**src/rtl/alarm_pkg.sv**
```systemverilog
// Shared constants and FSM encoding for the alarm slot controller.
package alarm_pkg;
  localparam int DATA_W    = 13;
  localparam int NUM_SLOTS = 7;
  localparam int SEL_W     = 3;

  localparam logic [DATA_W-1:0] EMPTY_WORD = '0;

  typedef enum logic [1:0] {IDLE, WRITE, SCAN, REPORT} state_t;
endpackage

```
**src/rtl/slot_read_mux.sv**
```systemverilog
// Combinational NUM_SLOTS:1 select of one alarm word out of the flattened register file.
module slot_read_mux #(
  parameter int DATA_W    = 13,
  parameter int NUM_SLOTS = 7,
  parameter int SEL_W     = 3
) (
  input  logic [NUM_SLOTS*DATA_W-1:0] q_slots,
  input  logic [SEL_W-1:0]            sel,
  output logic [DATA_W-1:0]           q
);
  logic [NUM_SLOTS-1:0][DATA_W-1:0] slot_words;

  assign slot_words = q_slots;

  // Out-of-range selects read as zero, which the scanner treats as an empty slot.
  always_comb begin
    q = '0;
    for (int i = 0; i < NUM_SLOTS; i++)
      if (sel == SEL_W'(i)) q = slot_words[i];
  end
endmodule

```
**src/rtl/alarm_slot_controller.sv**
```systemverilog
// Arbitrates user slot writes against per-tick alarm scans of the 7-slot register file.
// Optional build macro SLOT_MASK_EN adds a slot_mask input that suppresses hits per slot.
module alarm_slot_controller
  import alarm_pkg::*;
(
  input  logic                        Clock,
  input  logic                        Clear,
  input  logic                        wr_req,
  input  logic [SEL_W-1:0]            wr_slot,
  input  logic [DATA_W-1:0]           wr_data,
  output logic                        wr_ack,
  output logic                        wr_err,
  input  logic                        time_tick,
  input  logic [DATA_W-1:0]           cur_time,
  input  logic [NUM_SLOTS*DATA_W-1:0] q_slots,
  output logic [SEL_W-1:0]            reg_sto,
  output logic [DATA_W-1:0]           reg_d,
  output logic                        reg_en,
  output logic                        alarm_hit,
  output logic [NUM_SLOTS-1:0]        alarm_vec,
  output logic                        tick_ovr
`ifdef SLOT_MASK_EN
  ,
  input  logic [NUM_SLOTS-1:0]        slot_mask
`endif
);
  state_t               state, state_nx;
  logic [SEL_W-1:0]     ctr;
  logic [DATA_W-1:0]    snapshot;
  logic [DATA_W-1:0]    q_sel;
  logic [NUM_SLOTS-1:0] hit;
  logic                 pending;
  logic                 slot_on;
  logic                 match;
  logic                 start_scan;
  logic                 slot_legal;

  slot_read_mux #(
    .DATA_W   (DATA_W),
    .NUM_SLOTS(NUM_SLOTS),
    .SEL_W    (SEL_W)
  ) u_mux (
    .q_slots(q_slots),
    .sel    (ctr),
    .q      (q_sel)
  );

`ifdef SLOT_MASK_EN
  assign slot_on = slot_mask[ctr];
`else
  assign slot_on = 1'b1;
`endif

  assign match      = slot_on && (q_sel == snapshot) && (q_sel != EMPTY_WORD);
  assign slot_legal = (wr_slot < SEL_W'(NUM_SLOTS));
  // A write always wins; a tick seen in the same IDLE cycle is parked as pending.
  assign start_scan = (state == IDLE) && !wr_req && (time_tick || pending);

  always_ff @(posedge Clock or posedge Clear) begin
    if (Clear) state <= IDLE;
    else       state <= state_nx;
  end

  always_comb begin
    state_nx  = state;
    wr_ack    = 1'b0;
    wr_err    = 1'b0;
    reg_en    = 1'b0;
    reg_sto   = '0;
    reg_d     = '0;
    alarm_hit = 1'b0;
    case (state)
      IDLE: begin
        if (wr_req)                     state_nx = WRITE;
        else if (time_tick || pending)  state_nx = SCAN;
      end
      WRITE: begin
        wr_ack = 1'b1;
        if (slot_legal) begin
          reg_en  = 1'b1;
          reg_sto = wr_slot;
          reg_d   = wr_data;
        end else begin
          wr_err  = 1'b1;
        end
        state_nx = IDLE;
      end
      SCAN: begin
        if (ctr == SEL_W'(NUM_SLOTS-1)) state_nx = REPORT;
      end
      REPORT: begin
        alarm_hit = |hit;
        state_nx  = IDLE;
      end
      default: state_nx = IDLE;
    endcase
  end

  always_ff @(posedge Clock or posedge Clear) begin
    if (Clear) begin
      ctr       <= '0;
      snapshot  <= '0;
      hit       <= '0;
      pending   <= 1'b0;
      alarm_vec <= '0;
      tick_ovr  <= 1'b0;
    end else begin
      if (start_scan) begin
        snapshot <= cur_time;
        ctr      <= '0;
        hit      <= '0;
        pending  <= 1'b0;
      end else if (time_tick) begin
        // Only one tick can wait; a second one is dropped and flagged.
        if (pending) tick_ovr <= 1'b1;
        else         pending  <= 1'b1;
      end
      if (state == SCAN) begin
        hit[ctr] <= match;
        ctr      <= ctr + 1'b1;
      end
      if (state == REPORT) alarm_vec <= hit;
    end
  end
endmodule

```
**config.mk**
```make
export PLATFORM = ihp-sg13g2
export DESIGN_NAME = alarm_slot_controller
export DESIGN_NICKNAME = d
export VERILOG_FILES = /design/src/rtl/alarm_pkg.sv /design/src/rtl/slot_read_mux.sv /design/src/rtl/alarm_slot_controller.sv
export SDC_FILE = /design/constraint.sdc
export NUM_CORES = 1
export LEC_CHECK = 0
export ABC_AREA = 1
export BUFFER_PORTS_ARGS = -buffer_cell sg13g2_buf_2
export CAP_MARGIN = 15
export CORE_MARGIN = 25
export CORE_UTILIZATION = 50
export CTS_BUF_LIST = sg13g2_buf_8
export CTS_CLUSTER_DIAMETER = 30
export CTS_CLUSTER_SIZE = 8
export DETAILED_ROUTE_END_ITERATION = 10
export HOLD_SLACK_MARGIN = 0.02
export PLACE_DENSITY_LB_ADDON = 0.05
export REMOVE_ABC_BUFFERS = 1
export SLEW_MARGIN = 10
export SYNTH_ARGS = -nofsm -noshare
export SYNTH_HDL_FRONTEND = slang
export SYNTH_HIERARCHICAL = 1
export SYNTH_SLANG_ARGS = --single-unit
```
**constraint.sdc**
```tcl
create_clock -name Clock -period 3.15 [get_ports Clock]
set_input_delay 0.1575 -clock Clock [delete_from_list [all_inputs] [get_ports Clock]]
set_output_delay 0.1575 -clock Clock [all_outputs]
set_load 0.03 [all_outputs]
```
# ---- Word level (Yosys, flattened, before mapping)
# Cells that the tools add are included.
dict set report totals {
  in_bits 124
  output_inout_bits 28
  wordCells 69
  regBits 34
}
dict set report op_classes {
  n_bitwise 1
  muxes 30
  n_lt_le_gt_ge 3
  addsub 1
  n_reduce_logical 15
  eq_ne 12
}
# cell count
set ops {}
lappend ops {{$mux W13} 9}
lappend ops {{$mux W7} 2}
lappend ops {{$eq A13 B13 Y1} 1}
lappend ops {{$reduce_bool A13 Y1} 1}
lappend ops {{$mux W3} 4}
lappend ops {{$eq A3 B3 Y1 const B} 3}
lappend ops {{$mux W1} 9}
lappend ops {{$bwmux W7} 1}
lappend ops {{$reduce_or A7 Y1} 1}
lappend ops {{$eq A3 B2 Y1 const B} 2}
lappend ops {{$mux W2} 3}
lappend ops {{$pmux W2 S3} 1}
lappend ops {{$eq A2 B2 Y1 const B} 2}
lappend ops {{$logic_and A1 B1 Y1} 4}
lappend ops {{$lt A3 B4 Y1 const B} 1}
lappend ops {{$reduce_bool A2 Y1} 2}
lappend ops {{$add A3 B1 Y3 const B} 1}
lappend ops {{$demux W1 S3} 1}
lappend ops {{$eq A3 B1 Y1 const B} 1}
lappend ops {{$ge A3 B1 Y1 const B} 1}
lappend ops {{$logic_not A3 Y1} 1}
lappend ops {{$lt A3 B3 Y1 const B} 1}
lappend ops {{$ne A3 B2 Y1 const B} 1}
lappend ops {{$reduce_and A3 Y1} 1}
lappend ops {{other kinds (8)} 8}

# ---- Logic depth before layout (Yosys ltp)
# Gate-level depths: netlist of run 1.
dict set report depth {
  ltp_word 12
  mapped_depth 17
  mapped_depth_nobuf 15
}

# ---- By module
# The synthesis of run 1 kept the hierarchy.
# module cells_per_inst n_inst seq_area_each_um2 area_per_inst_um2
set modules_own_cells {}
lappend modules_own_cells {alarm_slot_controller 193 1 1665.6 3298.5}
lappend modules_own_cells {slot_read_mux 194 1 0.0 1689.2}

# ---- Least setup slack after synthesis of run 1
# Ideal clock, no wire load.
dict set report synth_timing {
  path_type {register to register}
  start {reg ctr[1]}
  end {reg hit[6]}
  setup_time_ps 118
  path_buffers 3
  setup_slack_ps 1620
  t_required_ps 3032
  synth_period_minus_slack_ps 1530
  path_stages_with_launch 17
  arrival_time_ps 1412
  cell_sequence {dfrbpq_1 -> buf_16 -> inv_8 -> buf_16 -> nor2_2 -> buf_8 -> nand3_1 -> nand2_1 -> nor2_1 -> nand2_1 -> xnor2_1 -> nand2_1 -> nor2_1 -> nand2_1 -> nor2b_2 -> nand3_1 -> nand2_1}
}
dict set report synth_via {
  elab_chain_cells 12
  elab_cells_between_ends 24
  classes_between {2 x order compare; 7 x eq/ne; 11 x mux; 4 x reduce/logical}
}
# element line
set synth_lines {}
lappend synth_lines {{start, declared} alarm_slot_controller.sv:28} ;# logic [SEL_W-1:0] ctr;
lappend synth_lines {{start signal, assigned} alarm_slot_controller.sv:120} ;# ctr <= ctr + 1'b1;
lappend synth_lines {{$logic_not A3 Y1} slot_read_mux.sv:19} ;# if (sel == SEL_W'(i)) q = slot_words[i];
lappend synth_lines {{$mux W13 (6 in series)} slot_read_mux.sv:19}
lappend synth_lines {{$mux W13 (*)} slot_read_mux.sv:19}
lappend synth_lines {{net q_sel[5]} alarm_slot_controller.sv:30} ;# logic [DATA_W-1:0] q_sel;
lappend synth_lines {{$eq A13 B13 Y1 or $reduce_bool A13 Y1 (tied branches)} alarm_slot_controller.sv:54} ;# assign match = slot_on && (q_sel == snapshot) && (q_sel != EMPTY_WORD);
lappend synth_lines {{$logic_and A1 B1 Y1 (*)} alarm_slot_controller.sv:54}
lappend synth_lines {{$bwmux W7 (*)} alarm_slot_controller.sv:119} ;# hit[ctr] <= match;
lappend synth_lines {{$mux W7 (*)} alarm_slot_controller.sv:118} ;# if (state == SCAN) begin
lappend synth_lines {{end signal, assigned by index} alarm_slot_controller.sv:119}
lappend synth_lines {{end, declared} alarm_slot_controller.sv:31} ;# logic [NUM_SLOTS-1:0] hit;
# The timed path passes the listed nets; every way through them passes the cells marked *.
# A chain may end at the register's enable or synchronous reset.

# ---- Worst setup path after layout of run 1
dict set report layout_timing {
  start {reg ctr[1]}
  end {reg hit[4]}
}
# Same word-level chain as after synthesis.

==> results_dict.tcl, run 1 <==
set metrics [dict create \
    fmax_ghz 0.478 \
    first_global_vias 3163 \
    clk_latency_ps 170 \
    drv_slew 0 \
    reg2reg_slack_ps 1060 \
    cts_made_buffers 9 \
    first_pass_iters 4 \
    synth_area_um2 4990 \
    wl_metal3_um 6730 \
    cp-start-kind "flop" \
    fp-row-count 26 \
    path_cells "buf_1 > buf_1 > inv_8 > buf_1 > nor2_2 > buf_1 > nand3_1 > nand2_1 > nor2_1 > nand2_1 > xnor2_1 > nand2_1 > nor2_1 > nand2_1 > nor2b_2 > nand3_1 > nand2_1" \
    start_util 0.511 \
    drv_fanout 0 \
    ctsResizeCount 0 \
    wl_per_cell_um 24.2 \
    arrival_ps 2140 \
    hold_ws_ps 154 \
    grt_max_degree 9 \
    final_antenna_net_count 0 \
    die_w_um 150 \
    finalCritPeriodShare 0.665 \
    cts_tree "done" \
    worstSetupPathType "reg2reg" \
    setup_viol 0 \
    clockRootBuffer "buf_8" \
    status "completed" \
    vias 2974 \
    synth_cell_type_count 30 \
    hold_viol 0 \
    wl_metal2_um 6730 \
    drtIter0Drc 137 \
    rr_worst_depth 17 \
    pre_cts_slack_ps 1080 \
    cpPeakStageDelay_ps 250 \
    vdd_drop_max_uv 2250 \
    grt_pass1_wl_um 20300 \
    die_height_um 150 \
    hpwl_um 11800 \
    drive_gt1_frac 0.321 \
    ys_ff_latch 34 \
    nNetsFinal 683 \
    worstHoldPathCells 3 \
    htreeDepth 3 \
    grt_remaining_overflow 0 \
    powerDensity_nw_per_um2 328 \
    routabilityCongestion 0.643 \
    endpoint_kind "flop" \
    yosysSeqAreaShare 0.334 \
    ios 152 \
    slew_headroom 0.812 \
    synth_cells 387 \
    worstPathMaxFanout 8 \
    port_buffers 151 \
    drc_errors 0 \
    crit_end "hit[4]" \
    setup_ws_ps 1060 \
    nFillCells 534 \
    path_delay_family "simple AND/OR/NAND/NOR gates" \
    cp.depth 17 \
    hold_class "in2reg" \
    cpMostUsedCell "nand2_1" \
    power_leakage_nw 243 \
    cts_setup_buffers 0 \
    tapCellCount 0 \
    rsz0062_at_grt "false" \
    tightest_slew_ps 472 \
    setup_tns_ps 0 \
    dieArea_um2 22500 \
    r2r-end "hit[4]" \
    startpoint "ctr[1]" \
    track_usage 0.0829 \
    vias_per_cell 5.28 \
    maxCapViolCount 0 \
    r2r-start "ctr[1]" \
    cts_buffer_depth 2 \
    cts_hold_buffers 0 \
    metal4_length_um 163 \
    yosys_warnings 4 \
    antenna_found_initial 0 \
    cp.required_ps 3200 \
    areaGrowthSynthToFinish_pct 30.2 \
    clk_pin_slew_ps 30 \
    finClkSkew_ps 1.74 \
    clock_sink_count 34 \
    core_um2 9770 \
    crit_buf_inv 5 \
    synth_ff_type "dfrbpq_1" \
    finalCriticalPeriod_ps 2090 \
    crit_slowest_cell "buf_1" \
    avgSynthCellArea_um2 12.9 \
    wl_um 13600 \
    diodes 0 \
]
## layer usage
metal | up-vias | part of all wire | global-route usage
Metal1 | 1641 | - | -
Metal2 | 1295 | 0.49 | 0.194
Metal3 | 38 | 0.49 | 0.142
Metal4 | 0 | 0.012 | 0
Metal5 | - | 0 | 0
## power by group
part | switching (mW) | total, mW | internal (mW)
registers | 0.0663 | 0.810 | 0.744
logic | 0.592 | 0.989 | 0.397
clock network | 0.119 | 0.334 | 0.215
total | 0.778 | 2.13 | 1.36
## cells by family after synthesis
family,Yosys count,share of synthesized area
xor+xnor,7,0.0204
buf+inv,43,0.0957
mux,17,0.0618
compound gates,17,0.0338
simple gates,269,0.454
flops,34,0.334
## registers in the layout, summed over array words and instances, names as in the netlist
register,count
alarm_vec,7
ctr,3
hit,7
pending,1
snapshot,13
state,2
tick_ovr,1
## cell usage in the layout, fill, tap and decap left out, drive strengths merged
master,Yosys,final
buf,17,187
nand2,103,103
nand3,75,75
nor2,38,38
dfrbpq,34,34
inv,26,32
nor2b,29,29
mux2,17,17
nor3,11,11
o21ai,9,9
nand3b,7,7
a21oi,6,6
xnor2,5,5
nand2b,4,4
xor2,2,2
a22oi,2,2
nor4,1,1
and2,1,1
## per-stage QoR
step / area (um2) / std cells / total power, mW / utilization
2_1_floorplan: 4680 / 370 / 1.49 / -
3_3_place_gp: 6250 / 548 / 1.78 / 0.640
3_5_place_dp: 6250 / 548 / 1.80 / 0.640
4_1_cts: 6490 / 563 / 2.14 / 0.665
5_1_grt: 6490 / 563 / 2.29 / 0.665
6_report: 6490 / 563 / 2.13 / 0.665
## cell usage after synthesis, types with 3 or more instances
| cell | number | area share |
|---|---|---|
| inv_1 | 19 | 0.021 |
| o21ai_1 | 9 | 0.016 |
| dfrbpq_1 | 34 | 0.33 |
| nand3_1 | 75 | 0.14 |
| nor2_1 | 32 | 0.047 |
| buf_4 | 3 | 0.0087 |
| mux2_1 | 17 | 0.062 |
| nand3b_1 | 7 | 0.018 |
| a21oi_1 | 4 | 0.0073 |
| nand2_1 | 101 | 0.15 |
| nand2b_1 | 4 | 0.0073 |
| nor2b_1 | 28 | 0.051 |
| nor3_2 | 3 | 0.0098 |
| inv_2 | 4 | 0.0058 |
| nor2_2 | 6 | 0.013 |
| buf_16 | 3 | 0.027 |
| buf_2 | 7 | 0.013 |
| nor3_1 | 8 | 0.015 |
| xnor2_1 | 5 | 0.015 |
## worst reg2reg max path, stage by stage (launching register included)
cell and delay [ps]:
dfrbpq_1 220, buf_1 160, buf_1 250, inv_8 60, buf_1 120, nor2_2 130
buf_1 200, nand3_1 100, nand2_1 50, nor2_1 30, nand2_1 50, xnor2_1 100
nand2_1 90, nor2_1 70, nand2_1 70, nor2b_2 130, nand3_1 100, nand2_1 40
## final cells by class
cell class / count / area [um2] / area share
clock buffer: 9 / 212 / 0.0327
clock inverter: 6 / 32.7 / 0.00503
inverter: 26 / 172 / 0.0265
multi-input combinational: 310 / 2840 / 0.438
sequential: 34 / 1670 / 0.256
timing repair buffer: 178 / 1570 / 0.241
## how the worst min path moves through the flow
stage / start / slack [ps] / endpoint
after floorplan: cur_time[12] / 260 / snapshot[12]
after global placement: tick_ovr / 270 / tick_ovr
after detailed placement: tick_ovr / 280 / tick_ovr
after CTS: cur_time[3] / 150 / snapshot[3]
after global routing: cur_time[7] / 140 / snapshot[7]
final: cur_time[7] / 150 / snapshot[7]
(Power assumes the default switching activity.)
==> run 2, diff against run 1 <==
==> constraint.sdc (replaced) <==
create_clock -name Clock -period 2.05 [get_ports Clock]
set_input_delay 0.1025 -clock Clock [delete_from_list [all_inputs] [get_ports Clock]]
set_output_delay 0.1025 -clock Clock [all_outputs]
set_load 0.03 [all_outputs]
==> results_dict.tcl, run 2 (synthesis results as in run 1) <==
set metrics [dict create \
    hp-start "cur_time[7]" \
    pre_cts_slack_ps 307 \
    hold_ws_ps 93.6 \
    drive_gt1_frac 0.325 \
    setup_tns_ps 0 \
    cts_made_buffers 9 \
    r2r-end "hit[1]" \
    hpwl_um 12200 \
    worstSetupPathType "reg2reg" \
    final_antenna_net_count 0 \
    grt_remaining_overflow 0 \
    status "completed" \
    fmax_ghz 0.569 \
    clk_pin_slew_ps 30 \
    rr_worst_depth 15 \
    seq_area_um2 1670 \
    cpMostUsedCell "nand2_1" \
    clk_latency_ps 170 \
    powerDensity_nw_per_um2 507 \
    die_w_um 150 \
    cts_hold_buffers 0 \
    dieArea_um2 22500 \
    finalCritPeriodShare 0.857 \
    port_buffers 151 \
    wl_per_cell_um 25.0 \
    largest-register "snapshot" \
    largest_reg_flops 13 \
    finalCriticalPeriod_ps 1760 \
    maxCapViolCount 0 \
    cp.required_ps 2100 \
    diodes 0 \
    reg2reg_slack_ps 290 \
    ios 152 \
    grtUsagemetal4 0 \
    hold_viol 0 \
    grt_pass1_wl_um 20800 \
    die_height_um 150 \
    worstPathMaxFanout 8 \
    first_global_vias 3124 \
    vias_per_cell 5.20 \
    rsz0062_at_grt "false" \
    finClkSkew_ps 3.51 \
    path_delay_family "simple AND/OR/NAND/NOR gates" \
    setup_viol 0 \
    ctsResizeCount 0 \
    first_pass_iters 4 \
    antenna_found_initial 0 \
    stdcell_count 566 \
    groute.layer.metal3.usage 0.142 \
    worstHoldPathCells 3 \
    drtIter0Drc 132 \
    multiInputGateArea_um2 2840 \
    fp-row-count 26 \
    cts_buffer_depth 2 \
    nNetsFinal 686 \
    placed_cells 551 \
    path_cells "inv_1 > nor2_1 > buf_1 > buf_1 > nand3_1 > nand2_1 > nor2_1 > nand2_1 > xnor2_1 > nand2_1 > nor2_1 > nand2_1 > nor2b_2 > nand3_1 > nand2_1" \
    holdPathEnd "snapshot[7]" \
    slew_headroom 0.847 \
    drc_errors 0 \
    crit_slowest_cell "dfrbpq_1" \
    grt_max_degree 9 \
    areaGrowthSynthToFinish_pct 30.8 \
    clockRootBuffer "buf_8" \
    endpoint_kind "flop" \
    wl_um 14100 \
    top_regs "snapshot x13, alarm_vec x7, hit x7" \
    clock_sink_count 34 \
    cts_tree "done" \
    fin_util 0.668 \
    nFillCells 538 \
    grt-busiest-layer "Metal2" \
    r2r-start "ctr[0]" \
    drv_fanout 0 \
    hold_class "in2reg" \
    vias 2943 \
    cts_setup_buffers 0 \
    cpPeakStageDelay_ps 280 \
    final_common_cell "buf_2" \
    cp-start-kind "flop" \
    vdd_drop_max_uv 10900 \
    tapCellCount 0 \
    routabilityCongestion 0.641 \
    core_um2 9770 \
    drv_slew 0 \
    tightest_slew_ps 383 \
    start_util 0.511 \
    crit_buf_inv 3 \
    power_leakage_nw 238 \
    track_usage 0.0852 \
    final_cell_mix "153 x buf_2, 101 x nand2_1, 75 x nand3_1" \
    setup_ws_ps 293 \
    htreeDepth 3 \
    arrival_ps 1810 \
    grt_util_metal2 0.205 \
]
run 2: cell count changes in the layout (fill, tap and decap cells not counted), sizes merged:
cell	previous run	this run
buf	187	190
run 2: stage by stage:
| stage | power, mW | cell area [um2] |
|---|---|---|
| after floorplan | 2.29 | 4680 |
| after global placement | 2.76 | 6280 |
| after detailed placement | 2.79 | 6280 |
| after CTS | 3.32 | 6530 |
| after global routing | 3.54 | 6530 |
| final | 3.31 | 6530 |
run 2: worst register-to-register path, stage by stage (launching register included):
cell and delay [ps]:
dfrbpq_1 280, inv_1 80, nor2_1 90, buf_1 180
buf_1 170, nand3_1 110, nand2_1 60, nor2_1 40
nand2_1 50, xnor2_1 90, nand2_1 60, nor2_1 60
nand2_1 70, nor2b_2 140, nand3_1 120, nand2_1 50
run 2: worst max-delay path by stage:
stage,startpoint,end,cells after the start
floorplan,ctr[2],hit[6],12
global placement,ctr[0],hit[0],15
detailed placement,ctr[0],hit[5],15
CTS,ctr[0],hit[5],15
global route,ctr[0],hit[3],15
finish,ctr[0],hit[1],15
run 2: cell type report:
class                      count  area share
clock buffer                   9      0.0325
clock inverter                 6     0.00500
inverter                      26      0.0264
multi-input combinational    310       0.436
sequential                    34       0.255
timing repair buffer         181       0.245
run 2: per-layer routing:
layer / part of all wire / routed length, um
Metal2: 0.50 / 7100
Metal3: 0.48 / 6830
Metal4: 0.014 / 193
Metal5: 0 / 0
run 2: report_power, final:
part | internal (mW) | switching [mW]
clock network | 0.330 | 0.191
registers | 1.14 | 0.106
logic | 0.626 | 0.913
total | 2.10 | 1.21
==> run 3, diff against run 2 <==
--- a/config.mk
+++ b/config.mk
@@ -6,7 +6,7 @@
 export NUM_CORES = 1
 export LEC_CHECK = 0
 export ABC_AREA = 1
-export BUFFER_PORTS_ARGS = -buffer_cell sg13g2_buf_2
+export BUFFER_PORTS_ARGS = -buffer_cell sg13g2_buf_1
 export CAP_MARGIN = 15
 export CORE_MARGIN = 25
 export CORE_UTILIZATION = 50
==> constraint.sdc (replaced) <==
create_clock -name Clock -period 1.9 [get_ports Clock]
set_input_delay 0.095 -clock Clock [delete_from_list [all_inputs] [get_ports Clock]]
set_output_delay 0.095 -clock Clock [all_outputs]
set_load 0.03 [all_outputs]
==> results_dict.tcl, run 3 (synthesis results as in run 1) <==
set metrics [dict create \
    status "completed" \
    clockRootBuffer "buf_8" \
    cts_made_buffers 9 \
    cts_setup_buffers 0 \
    worstPathMaxFanout 8 \
    top_regs "snapshot x13, alarm_vec x7, hit x7" \
    final_cell_mix "183 x buf_1, 101 x nand2_1, 75 x nand3_1" \
    die_height_um 150 \
    setup_viol 0 \
    powerDensity_nw_per_um2 562 \
    cts_hold_buffers 0 \
    grt_pass1_wl_um 20700 \
    track_usage 0.0836 \
    crit_buf_inv 2 \
    metal4_length_um 231 \
    vias 3002 \
    power_leakage_nw 240 \
    antenna_found_initial 0 \
    drv_slew 0 \
    vdd_drop_max_uv 6220 \
    die_w_um 150 \
    tapCellCount 0 \
    port_buffers 151 \
    drc_errors 0 \
    drtIter0Drc 162 \
    clk_pin_slew_ps 30 \
    grt_util_metal2 0.197 \
    hold_viol 0 \
    rsz0062_at_grt "false" \
    clk_latency_ps 170 \
    wl_metal2_um 6850 \
    finalCriticalPeriod_ps 1690 \
    grt-busiest-layer "Metal2" \
    cpPeakStageDelay_ps 310 \
    r2r-start "ctr[1]" \
    cts_tree "done" \
    vias_per_cell 5.26 \
    cp.required_ps 1950 \
    areaGrowthSynthToFinish_pct 26.5 \
    ctsResizeCount 0 \
    drive_gt1_frac 0.0613 \
    grt_max_degree 9 \
    hp-start "cur_time[7]" \
    cp-start-kind "flop" \
    slew_headroom 0.886 \
    clock_sink_count 34 \
    wl_um 13700 \
    place_area_um2 6050 \
    routabilityCongestion 0.642 \
    final_antenna_net_count 0 \
    drv_fanout 0 \
    fp-row-count 26 \
    htreeDepth 3 \
    first_global_vias 3147 \
    hpwl_um 12200 \
    hold_class "in2reg" \
    diodes 0 \
    path_cells "inv_8 > nor2_2 > buf_1 > nand3_1 > nand2_1 > nor2_1 > nand2_1 > xnor2_1 > nand2_1 > nor2_1 > nand2_1 > nor2b_2 > nand3_1 > nand2_1" \
    final_area_um2 6310 \
    maxCapViolCount 0 \
    placed_cells 556 \
    endpoint_kind "flop" \
    start_util 0.511 \
    grt_remaining_overflow 0 \
    dieArea_um2 22500 \
    finalCritPeriodShare 0.891 \
    fmax_ghz 0.591 \
    stdcell_count 571 \
    groute.layer.metal3.usage 0.143 \
    arrival_ps 1740 \
    worstSetupPathType "reg2reg" \
    largest-register "snapshot" \
    largest_reg_flops 13 \
    wl_per_cell_um 24.0 \
    final_common_cell "buf_1" \
    grtUsagemetal4 0 \
    core_um2 9770 \
    path_delay_family "simple AND/OR/NAND/NOR gates" \
    cts_buffer_depth 2 \
    first_pass_iters 4 \
    nNetsFinal 691 \
    finClkSkew_ps 1.73 \
    ios 152 \
    setup_tns_ps 0 \
    crit_slowest_cell "dfrbpq_1" \
    cpMostUsedCell "nand2_1" \
    tightest_slew_ps 286 \
    startpoint "ctr[1]" \
    wl_metal3_um 6640 \
]
-- run 3: worst min-delay path, cell delays in order --
cell	delay, ps
buf_1	50
nand2_1	40
o21ai_1	40
-- run 3: worst paths after layout --
path,to,slack (ps),cells after the start
setup / recovery,hit[0],210,14
hold / removal,snapshot[7],90,3
setup reg to reg,hit[0],210,14
hold reg to reg,tick_ovr,290,1
max in group asynchronous,hit[5],1260,4
min in group asynchronous,state[0],370,3
-- run 3: routing by layer --
layer,share of wire,up-vias
Metal1,-,1655
Metal2,0.50,1303
Metal3,0.48,44
Metal4,0.017,0
Metal5,0,-
-- run 3: area by class of cell --
cell class	count	area, um2
fill	561	3460
multi-input combinational	310	2860
sequential	34	1670
timing repair buffer	186	1370
clock buffer	9	212
inverter	26	172
clock inverter	6	32.7
-- run 3: power by group --
group          internal (mW)  switching, mW  total [mW]
Combinational          0.659          0.984        1.64
Sequential              1.23          0.116        1.35
Clock                  0.356          0.196       0.552
-- run 3: stage by stage --
stage / worst slack, ps / util / hold slack, ps / total power, mW
2_1_floorplan: 116 / - / 194 / 2.47
3_3_place_gp: 174 / 0.620 / 260 / 2.96
3_5_place_dp: 136 / 0.620 / 261 / 2.99
4_1_cts: 121 / 0.645 / 82.1 / 3.55
5_1_grt: 20.3 / 0.646 / 76.2 / 3.81
6_report: 208 / 0.646 / 89.5 / 3.54
